`src/rtl/chorus_pkg.sv`:
```
// chorus_pkg: shared widths, FSM states and saturation limits for the chorus mixer
package chorus_pkg;
  localparam int WIDTH = 16;
  localparam int GAIN_W = 8;
  localparam int ACC_W = WIDTH + GAIN_W + 2;
  localparam int SAT_MAX = (2 ** (WIDTH - 1)) - 1;
  localparam int SAT_MIN = -(2 ** (WIDTH - 1));
  typedef enum logic [1:0] {IDLE, MUL_DRY, MUL_WET, OUT} state_t;
endpackage

```
`src/rtl/shift_add_mac.sv`:
```
// shift_add_mac: serial multiply-accumulate, one conditional shifted add per step
module shift_add_mac #(
  parameter int WIDTH = 16,
  parameter int ACC_W = 26,
  parameter int N = 9,
  parameter int CW = $clog2(N)
) (
  input  logic                    clk,
  input  logic                    reset,
  input  logic                    clear,
  input  logic                    step,
  input  logic [WIDTH-1:0]        operand,
  input  logic                    coef_bit,
  output logic signed [ACC_W-1:0] acc,
  output logic [CW-1:0]           cnt
);
  logic signed [ACC_W-1:0] ext;
  assign ext = {{(ACC_W - WIDTH){operand[WIDTH-1]}}, operand};
  // counter wraps after N steps so the second operand starts again at bit 0
  always_ff @(posedge clk or posedge reset)
    if (reset) begin
      acc <= '0;
      cnt <= '0;
    end else if (clear) begin
      acc <= '0;
      cnt <= '0;
    end else if (step) begin
      if (coef_bit) acc <= acc + (ext << cnt);
      cnt <= (cnt == CW'(N - 1)) ? '0 : cnt + 1'b1;
    end
endmodule

```
`src/rtl/chorus_mixer.sv`:
```
// chorus_mixer: ramps wet gain, blends dry/wet serially, rounds and saturates one sample per strobe
module chorus_mixer #(
  parameter int WIDTH = chorus_pkg::WIDTH,
  parameter int GAIN_W = chorus_pkg::GAIN_W
) (
  input  logic                    clk,
  input  logic                    reset,
  input  logic                    enable,
  input  logic signed [WIDTH-1:0] dryIn,
  input  logic signed [WIDTH-1:0] wetIn,
  input  logic [GAIN_W-1:0]       mixTarget,
  output logic                    ready,
  output logic signed [WIDTH-1:0] dataOut,
  output logic                    valid,
  output logic                    overrun
);
  import chorus_pkg::*;
  localparam int AW = WIDTH + GAIN_W + 2;
  localparam int CW = $clog2(GAIN_W + 1);
  localparam logic signed [AW-1:0] HI = AW'(SAT_MAX);
  localparam logic signed [AW-1:0] LO = AW'(SAT_MIN);
  state_t state, nxt;
  logic [GAIN_W-1:0] g;
  logic [WIDTH-1:0] dry_r, wet_r;
  logic [GAIN_W:0] dry_c, wet_c;
  logic [CW-1:0] cnt;
  logic signed [AW-1:0] acc, sum, rnd;
  logic accept, last, mul_dry;
  assign accept = enable && state == IDLE;
  assign mul_dry = state == MUL_DRY;
  assign last = cnt == CW'(GAIN_W);
  assign dry_c = (GAIN_W + 1)'(2 ** GAIN_W) - {1'b0, g};
  assign wet_c = {1'b0, g};
  assign ready = state == IDLE;
  assign sum = acc + AW'(2 ** (GAIN_W - 1));
  assign rnd = sum >>> GAIN_W;
  shift_add_mac #(.WIDTH(WIDTH), .ACC_W(AW), .N(GAIN_W + 1), .CW(CW)) u_mac (
    .clk(clk),
    .reset(reset),
    .clear(accept),
    .step(mul_dry || state == MUL_WET),
    .operand(mul_dry ? dry_r : wet_r),
    .coef_bit(mul_dry ? dry_c[cnt] : wet_c[cnt]),
    .acc(acc),
    .cnt(cnt)
  );
  always_comb begin
    nxt = state;
    if (accept) nxt = MUL_DRY;
    else if (mul_dry && last) nxt = MUL_WET;
    else if (state == MUL_WET && last) nxt = OUT;
    else if (state == OUT) nxt = IDLE;
  end
  always_ff @(posedge clk or posedge reset)
    if (reset) state <= IDLE;
    else state <= nxt;
  // gain steps once per accepted sample; the stepped value weights that sample
  always_ff @(posedge clk or posedge reset)
    if (reset) begin
      g <= '0;
      dry_r <= '0;
      wet_r <= '0;
      dataOut <= '0;
      valid <= 1'b0;
      overrun <= 1'b0;
    end else begin
      valid <= state == OUT;
      if (enable && state != IDLE) overrun <= 1'b1;
      if (accept) begin
        dry_r <= dryIn;
        wet_r <= wetIn;
        g <= (g < mixTarget) ? g + 1'b1 : (g > mixTarget) ? g - 1'b1 : g;
      end
      if (state == OUT)
        dataOut <= (rnd > HI) ? HI[WIDTH-1:0] : (rnd < LO) ? LO[WIDTH-1:0] : rnd[WIDTH-1:0];
    end
endmodule

```
`config.mk`:
```
export PLATFORM = ihp-sg13g2
export DESIGN_NAME = chorus_mixer
export DESIGN_NICKNAME = d
export VERILOG_FILES = /design/src/rtl/chorus_pkg.sv /design/src/rtl/shift_add_mac.sv /design/src/rtl/chorus_mixer.sv
export SDC_FILE = /design/constraint.sdc
export NUM_CORES = 1
export LEC_CHECK = 0
export ABC_CLOCK_PERIOD_IN_PS = 3150
export BUFFER_PORTS_ARGS = -buffer_cell sg13g2_buf_2
export CAP_MARGIN = 5
export CORE_ASPECT_RATIO = 0.7
export CORE_MARGIN = 24
export CORE_UTILIZATION = 50
export CTS_CLUSTER_SIZE = 8
export DETAILED_ROUTE_END_ITERATION = 7
export PLACE_DENSITY = 0.83
export SLEW_MARGIN = 20
export SYNTH_ARGS = -nofsm -noshare
export SYNTH_HDL_FRONTEND = slang
export SYNTH_SLANG_ARGS = --single-unit
```
`constraint.sdc`:
```
create_clock -name clk -period 3.15 [get_ports clk]
set_clock_uncertainty 0.15 [all_clocks]
set_input_delay 0.315 -clock clk [delete_from_list [all_inputs] [get_ports clk]]
set_output_delay 0.315 -clock clk [all_outputs]
set_load 0.005 [all_outputs]
```
==> results of run 1 <==
==> cells by family after synthesis <==
group | count (synthesis) | share of synthesized area, %
AOI/OAI and AO/OA | 193 | 15.5
muxes | 99 | 16.7
xor gates and xnor gates | 57 | 6.52
and+or+nand+nor | 279 | 18.9
buffers and inverters | 134 | 7.65
DFF | 90 | 34.7
==> per-stage QoR <==
stage / setup WS [ns] / util [%]
2_1_floorplan: -0.193 / -
3_3_place_gp: -0.256 / 57.2
3_5_place_dp: -0.354 / 57.2
4_1_cts: -0.237 / 61.8
5_1_grt: -0.665 / 62.6
6_report: -0.433 / 62.6
==> registers in the layout, indices dropped and copies added (netlist names) <==
signal	count
wet_r	16
state	2
u_mac.acc	26
dry_r	16
dataOut	16
g	8
valid	1
u_mac.cnt	4
overrun	1
==> cells in the final DEF (no fill, tap or decap), types with 27 or more instances in the layout <==
| master | n |
|---|---|
| xnor2_1 | 30 |
| buf_1 | 201 |
| buf_2 | 85 |
| nand2_1 | 65 |
| o21ai_1 | 99 |
| inv_1 | 58 |
| nor2_1 | 67 |
| nand3_1 | 30 |
| a21oi_1 | 31 |
| mux2_1 | 80 |
| xor2_1 | 27 |
| dfrbpq_1 | 89 |
==> worst reg2reg max path: cells and delay by family, from the launching register on <==
family          cells  stage delay [ns]
compound gates      9             1.21
flops               1             0.18
buf+inv             7             0.79
mux                 2             0.33
simple gates        8             0.83
==> final cells by class <==
cell class,instances,area (sq um),share of cell area [%]
multi-input cells,628,7420,48.5
flip-flops and latches,90,4410,28.8
repair buffers,293,2380,15.5
clock buffers,17,749,4.90
inverters,54,298,1.95
clock inverters,6,32.7,0.214
==> routing by layer <==
layer / global-route usage (%) / vias to the layer above / part of all wire, %
Metal1: - / 3500 / -
Metal2: 20.4 / 3257 / 49
Metal3: 13.7 / 321 / 44
Metal4: 0.270 / 8 / 6.3
Metal5: 0 / - / 0.20
==> worst min-delay path by stage <==
stage | to | depth (start not counted) | from | slack (ns)
global route | wet_r[13]$_DFFE_PP0P_ | 2 | wetIn[13] | 0.03
floorplan | overrun$_DFFE_PP0P_ | 2 | overrun$_DFFE_PP0P_ | 0.12
detailed placement | overrun$_DFFE_PP0P_ | 2 | overrun$_DFFE_PP0P_ | 0.12
finish | dry_r[14]$_DFFE_PP0P_ | 2 | dryIn[14] | 0.06
global placement | overrun$_DFFE_PP0P_ | 2 | overrun$_DFFE_PP0P_ | 0.12
CTS | dry_r[14]$_DFFE_PP0P_ | 2 | dryIn[14] | 0.04
==> repair_timing <==
action,CTS,global route
gates resized for setup,17,24
pin swaps,27,36
gates cloned,0,0
setup buffers,34,23
endpoints found under the setup margin,6,21
==> flow_summary.ini, run 1 <==
[logic_synthesis]
synthTopCellsByArea = dfrbpq_1 (35%), mux2_1 (12%), o21ai_1 (7.1%), mux4_1 (4.8%), nor2_1 (4.1%)
synth_common_cells = o21ai_1 (99), dfrbpq_1 (90), mux2_1 (83), nor2_1 (72), buf_1 (67)
syn_inst = 852
synth.distinct_cells = 35
synth.avg_cell_area_sq_um = 14.9
yosysTopAreaCellShare_pct = 34.7
synthesis.area_sq_mm = 0.0127
yosysMostFrequentCell = o21ai_1
synth_warnings = 1
ys_seq_area_share_pct = 34.7
syn_nets = 895
ys.flop_type = dfrbpq_1
post-synth-top-area-cell = dfrbpq_1
synth_seq_cells = 90

[timing]
max_slew_margin_pct = 83.0
period_needed_ns = 3.58
setup_ws_ns = -0.433
setup_viol = 7
setup_tns_ns = -1.79
fanout_violations = 1
worst_slew_pin_slew_ns = 0.425
hold-worst-slack_ns = 0.0620
fmax_mhz = 279
finalHoldViolCount = 0
rsz0062_at_grt = yes
drv_slew = 0
period_share_pct = 114

[global_routing]
antenna_found_initial = 0
grt_max_degree = 17
grt_usage_pct = 8.41
overflow = 0
grt_pass1_vias = 6818
grt_pass1_wl_mm = 44.1

[drt]
wire_per_inst_um = 26.1
wl_metal4_mm = 1.80
drc = 0
metal3_length_mm = 12.5
wirelength_mm = 28.4
route.vias.total = 7086
drt.antenna.violating_nets = 0
drt-initial-drc-count = 514
vias_per_cell = 6.51
wl_metal2_mm = 14.0
detail_route.first_pass.iterations = 6

[floorplan]
rows = 34
core_sq_mm = 0.0244
boundaryPins = 62
tapCellCount = 0
fp.dieArea_sq_mm = 0.0432
die_w_um = 238
initial_core_util_pct = 52.0
chipHeight_um = 181

[cells_and_area]
fin_area_sq_mm = 0.0153
fin_cells = 1088
n_fill_cell = 1179
drive_above_1_share_pct = 13.0
antennaDiodeCount = 0
nets = 1127
syn2layout_area_growth_pct = 20.5

[worst_setup_path]
cp-start-kind = flip-flop
cp_top_family = compound AO/OA/AOI/OAI gates
path_class = flip-flop to flip-flop
critPathMostFrequentCell = a221oi_1
rr_worst_depth = 26
rr_endpoint = u_mac.acc[25]$_DFFE_PP0P_
cp.depth = 26
crit_buf_inv = 7
crit_slowest_cell = a221oi_1
arrival_ns = 3.61
critPathMaxStageDelay_ns = 0.24
rr_startpoint = state[0]$_DFFE_PP0P_
crit_path_start = state[0]$_DFFE_PP0P_
r2r_setup_slack_ns = -0.43
endpoint = u_mac.acc[25]$_DFFE_PP0P_
critPathMaxFanout = 5
endpoint_kind = flip-flop
critPathRequiredTime_ns = 3.18

[hold_path]
hold_class = input port to flip-flop

[placed_design]
gp_congestion = 0.485
port_buffers = 61
place_inst = 1018
placed_cell_area_sq_mm = 0.0140
dpl.hpwl_mm = 20.6

[clock_network]
cts-htree-levels = 4
clock_sinks = 90
root_buffer = buf_8
cts_buffer_depth = 2
path_clk_slew_ns = 0.03
cts-buffers-inserted = 17
cts_tree = done
insertion_delay_ns = 0.30
postCtsHoldBufs = 0

[outcome]
violations = fanout limit, setup timing
outcome = complete, but fails checks

[job]
cap_viol_max_count = 0
Power of run 1 is left out: the tool's default activity adds up to more than one toggle a clock period on the data nets, which glitch-free logic cannot reach.
==> run 2: changes to the inputs <==
SKIP_LAST_GASP = 1   (was not set)
SLEW_MARGIN = not set   (was 20)
==> run 2 against run 1 <==
Net effect: the run still ends with fanout limit, setup timing unresolved; largest cell class unchanged; final area shrank 0.11%; cell count is essentially flat; register-to-register slack gained 0.02 ns; sequential share of layout area is essentially flat; core utilization shrank 0.067 points; worst hold slack lost 0.0011 ns; count of clock-buffer cells in the layout is the same.
==> flow_summary.ini, run 2 (synthesis gave the netlist of run 1 again) <==
[cells_and_area]
largest_register = u_mac.acc
syn2layout_area_growth_pct = 20.3
layout_common_cells = buf_1 (202), o21ai_1 (99), dfrbpq_1 (89)
largest_reg_flops = 26
nets = 1128
fin_cells = 1089
antennaDiodeCount = 0
drive_above_1_share_pct = 12.5
layout_commonest_cell = buf_1
n_fill_cell = 1179

[outcome]
violations = fanout limit, setup timing
outcome = complete, but fails checks

[timing]
period_needed_ns = 3.57
setup_viol = 6
rsz0062_at_grt = yes
setup_ws_ns = -0.417
drv_slew = 0
fmax_mhz = 280
worst_slew_pin_slew_ns = 0.428
finalHoldViolCount = 0
fanout_violations = 1
period_share_pct = 113
max_slew_margin_pct = 82.9

[global_routing]
antenna_found_initial = 0
grt_pass1_vias = 6826
grt_pass1_wl_mm = 44.1
overflow = 0
grt_max_degree = 17
grt_usage_pct = 8.41

[clock_network]
postCtsHoldBufs = 0
cts-htree-levels = 4
clock_sinks = 90
cts-buffers-inserted = 17
insertion_delay_ns = 0.30
path_clk_slew_ns = 0.03
root_buffer = buf_8
cts_buffer_depth = 2
cts_tree = done

[drt]
drt-initial-drc-count = 506
metal3_length_mm = 12.5
wirelength_mm = 28.3
drt.antenna.violating_nets = 0
detail_route.first_pass.iterations = 5
wl_metal2_mm = 13.8
wire_per_inst_um = 26.0
route.vias.total = 7099
vias_per_cell = 6.52
wl_metal4_mm = 1.97
drc = 0

[worst_setup_path]
r2r_setup_slack_ns = -0.42
arrival_ns = 3.59
rr_worst_depth = 26
rr_startpoint = u_mac.cnt[0]$_DFFE_PP0P_
rr_endpoint = u_mac.acc[25]$_DFFE_PP0P_
cp-start-kind = flip-flop
endpoint_kind = flip-flop
critPathRequiredTime_ns = 3.18
path_class = flip-flop to flip-flop
critPathMaxFanout = 5

[floorplan]
initial_core_util_pct = 52.0
boundaryPins = 62
fp.dieArea_sq_mm = 0.0432
rows = 34
tapCellCount = 0
core_sq_mm = 0.0244
chipHeight_um = 181
die_w_um = 238

[placed_design]
place_inst = 1018
gp_congestion = 0.485
port_buffers = 61
dpl.hpwl_mm = 20.6

[job]
cap_viol_max_count = 0

[hold_path]
holdPathEnd = dry_r[14]$_DFFE_PP0P_
worstHoldPathCells = 2
min-delay-start = dryIn[14]
hold_class = input port to flip-flop
==> run 2: worst max path at each step <==
| stage | startpoint | end | slack [ns] | cells past startpoint |
|---|---|---|---|---|
| floorplan | state[0]$_DFFE_PP0P_ | u_mac.acc[25]$_DFFE_PP0P_ | -0.19 | 26 |
| global placement | state[0]$_DFFE_PP0P_ | u_mac.acc[25]$_DFFE_PP0P_ | -0.26 | 21 |
| detailed placement | state[0]$_DFFE_PP0P_ | u_mac.acc[25]$_DFFE_PP0P_ | -0.35 | 23 |
| CTS | u_mac.cnt[0]$_DFFE_PP0P_ | u_mac.acc[25]$_DFFE_PP0P_ | -0.24 | 24 |
| global route | state[0]$_DFFE_PP0P_ | u_mac.acc[25]$_DFFE_PP0P_ | -0.64 | 26 |
| finish | u_mac.cnt[0]$_DFFE_PP0P_ | u_mac.acc[25]$_DFFE_PP0P_ | -0.42 | 26 |
==> run 2: metal layers <==
layer   vias up  share of wire [%]  GRT usage, %
Metal4       14                7.0         0.270
Metal5        -               0.31             0
Metal2     3243                 49          20.4
Metal3      339                 44          13.7
Metal1     3503                  -             -
==> run 2: repair_timing <==
item                                    4_1_cts  5_1_grt
endpoints found under the hold margin         0        0
setup buffers                                34       24
gates resized for setup                      14       22
pin swaps                                    27       37
endpoints found under the setup margin        6       21
==> run 2: critical path: stages, from the launching register on <==
cell and delay (ns):
dfrbpq_2 0.23, buf_1 0.11, buf_4 0.12, nor2_2 0.05
and2_1 0.11, a221oi_1 0.20, buf_2 0.13, nor4_2 0.05
o21ai_1 0.10, nand3_1 0.13, a21o_2 0.19, buf_1 0.08
nand2b_1 0.08, a221oi_1 0.21, nor3_2 0.07, o21ai_1 0.16
buf_1 0.11, a21o_2 0.08, buf_2 0.10, nand3_1 0.08
and4_1 0.14, and3_1 0.12, o21ai_1 0.14, a21oi_1 0.09
a221oi_1 0.19, and2_1 0.13, mux2_1 0.09
==> run 2: area by class of cell <==
cell class              instances  area (sq um)  area share (%)
clock buffers                  17           749            4.91
clock inverters                 6          32.7           0.214
inverters                      54           298            1.95
multi-input cells             628          7400            48.4
flip-flops and latches         90          4410            28.9
repair buffers                294          2380            15.6
==> run 2: through the flow <==
stage                     hold slack (ns)  setup TNS [ns]  setup WS [ns]  utilization [%]  instance area (sq um)
after floorplan                     0.117          -0.284         -0.193                -                  12700
final                              0.0609           -1.67         -0.417             62.5                  15300
after CTS                          0.0415           -1.01         -0.237             61.7                  15100
after global routing               0.0285           -3.98         -0.636             62.5                  15300
after detailed placement            0.124           -1.25         -0.354             57.2                  14000
after global placement              0.124          -0.714         -0.256             57.2                  14000
Power of run 2 is left out for the same reason.
==> run 3: changes to the inputs <==
ABC_AREA = 1   (was not set)
==> run 3 against run 2 <==
Net effect: die area shrank 7.0%; routed wire length is 11% lower; the run still ends with fanout limit, setup timing unresolved; cell count increased by 0.28%; critical path depth rose by 6; critical path type unchanged.
==> flow_summary.ini, run 3 <==
[clock_network]
cts_buffer_depth = 2
cts-htree-levels = 4
postCtsHoldBufs = 0
root_buffer = buf_8
cts-buffers-inserted = 17
insertion_delay_ns = 0.31
cts_tree = done
path_clk_slew_ns = 0.03
clock_sinks = 90

[worst_setup_path]
rr_worst_depth = 32
endpoint_kind = flip-flop
critPathMaxStageDelay_ns = 0.23
path_class = flip-flop to flip-flop
crit_slowest_cell = dfrbpq_1
rr_startpoint = u_mac.cnt[0]$_DFFE_PP0P_
critPathMostFrequentCell = buf_1
critPathRequiredTime_ns = 3.18
critPathMaxFanout = 8
cp-start-kind = flip-flop
arrival_ns = 3.20
rr_endpoint = u_mac.acc[8]$_DFFE_PP0P_
r2r_setup_slack_ns = -0.02
cp_top_family = buffers and inverters
crit_buf_inv = 18

[job]
cap_viol_max_count = 0

[cells_and_area]
largest_reg_flops = 26
fin_cells = 1092
layout_commonest_cell = buf_1
syn2layout_area_growth_pct = 19.0
drive_above_1_share_pct = 14.0
antennaDiodeCount = 0
layout_common_cells = buf_1 (141), nand2_1 (134), inv_1 (124)
largest_register = u_mac.acc
nets = 1131

[outcome]
violations = fanout limit, setup timing
outcome = complete, but fails checks

[logic_synthesis]
synth.avg_cell_area_sq_um = 12.8
synth_mux_area_share_pct = 4.24
ys.flop_type = dfrbpq_1
synth_common_cells = nand2_1 (142), inv_1 (120), dfrbpq_1 (90), o21ai_1 (89), nor2_1 (81)
synthTopCellsByArea = dfrbpq_1 (38%), nand2_1 (8.9%), o21ai_1 (7.0%), nand3_1 (5.7%), inv_1 (5.7%)
syn_nets = 948
synthSimpleGateAreaFrac_pct = 30.0
ys_seq_area_share_pct = 38.2
synth_seq_cells = 90
yosysMostFrequentCell = nand2_1
yosysTopAreaCellShare_pct = 38.2
post-synth-top-area-cell = dfrbpq_1
synth_warnings = 1
synth_comb_area_leader = simple AND/OR/NAND/NOR gates
synth_compound_area_share_pct = 15.8
synth.distinct_cells = 31
syn_inst = 905
synthesis.area_sq_mm = 0.0115
synth-xor-area-share_pct = 2.77

[drt]
wire_per_inst_um = 23.2
drt.antenna.violating_nets = 0
drc = 0
wirelength_mm = 25.3
drt-initial-drc-count = 438
route.vias.total = 6661
vias_per_cell = 6.10
detail_route.first_pass.iterations = 5

[global_routing]
grt_pass1_wl_mm = 37.3
grt_use_metal4_pct = 0
antenna_found_initial = 0
top_usage_layer = Metal2
grt_usage_pct = 7.83
gr-usage-metal3_pct = 13.6
grt.metal2_usage_pct = 18.1
grt_max_degree = 17
overflow = 0
grt_pass1_vias = 6128

[timing]
period_needed_ns = 3.17
fmax_mhz = 315
setup_viol = 3
finalHoldViolCount = 0
worst_slew_pin_slew_ns = 0.274
drv_slew = 0
max_slew_margin_pct = 89.1
setup_ws_ns = -0.0244
period_share_pct = 101
fanout_violations = 1
rsz0062_at_grt = yes

[hold_path]
holdPathEnd = wet_r[13]$_DFFE_PP0P_
min-delay-start = wetIn[13]
worstHoldPathCells = 3
hold_class = input port to flip-flop

[floorplan]
tapCellCount = 0
rows = 32
die_w_um = 230
initial_core_util_pct = 52.6
fp.dieArea_sq_mm = 0.0402
boundaryPins = 62
chipHeight_um = 175
core_sq_mm = 0.0219

[placed_design]
place_inst = 986
preCtsSetupSlack_ns = -0.00430
dpl.hpwl_mm = 18.5
port_buffers = 61
gp_congestion = 0.487
==> run 3: cell type report <==
cell class                      instances  area, sq um
Sequential cell                        90         4410
Multi-Input combinational cell        649         6190
Clock inverter                          6         32.7
Inverter                              122          679
Fill cell                            1149         8210
Timing Repair Buffer                  208         1680
Clock buffer                           17          749
==> run 3: cells by family (layout without fill, tap and decap cells) <==
group	Yosys count	count (layout)
AND/OR/NAND/NOR	410	410
AO/OA/AOI/OAI	190	190
buffers and inverters	166	353
flip-flops	90	90
multiplexers	27	27
XOR/XNOR	22	22
==> run 3: per-layer routing <==
layer   wire (um)  part of all wire (%)
Metal5         44                  0.17
Metal4       1690                   6.7
Metal3      11400                    45
Metal2      12200                    48
==> run 3: tightest hold or removal path, delay by kind of cell <==
kind	cells	cell delay (ns)
AND/OR/NAND/NOR	1	0.03
AO/OA/AOI/OAI	1	0.03
buffers and inverters	1	0.05
==> run 3: repair_timing <==
item / in CTS / in global routing
endpoints found under the setup margin: 1 / 20
pin swaps: 2 / 17
resized for setup: 0 / 34
setup buffers: 1 / 83
==> run 3: worst max-delay path by stage <==
stage,cells after the start,to,start
finish,32,u_mac.acc[8]$_DFFE_PP0P_,u_mac.cnt[0]$_DFFE_PP0P_
global route,33,u_mac.acc[13]$_DFFE_PP0P_,state[1]$_DFFE_PP0P_
CTS,34,u_mac.acc[24]$_DFFE_PP0P_,state[1]$_DFFE_PP0P_
detailed placement,35,u_mac.acc[24]$_DFFE_PP0P_,state[1]$_DFFE_PP0P_
global placement,34,u_mac.acc[24]$_DFFE_PP0P_,state[1]$_DFFE_PP0P_
floorplan,34,u_mac.acc[24]$_DFFE_PP0P_,state[0]$_DFFE_PP0P_
==> run 3: stage by stage <==
step | TNS [ns] | area [sq um] | utilization [%] | hold WS (ns)
3_5_place_dp | -0.00430 | 12200 | 55.6 | 0.125
3_3_place_gp | 0 | 12200 | 55.6 | 0.123
2_1_floorplan | 0 | 11500 | - | 0.116
5_1_grt | -0.821 | 13700 | 62.6 | 0.0168
4_1_cts | 0 | 13000 | 59.2 | 0.0246
6_report | -0.0443 | 13700 | 62.6 | 0.0417
Power of run 3 is left out for the same reason.
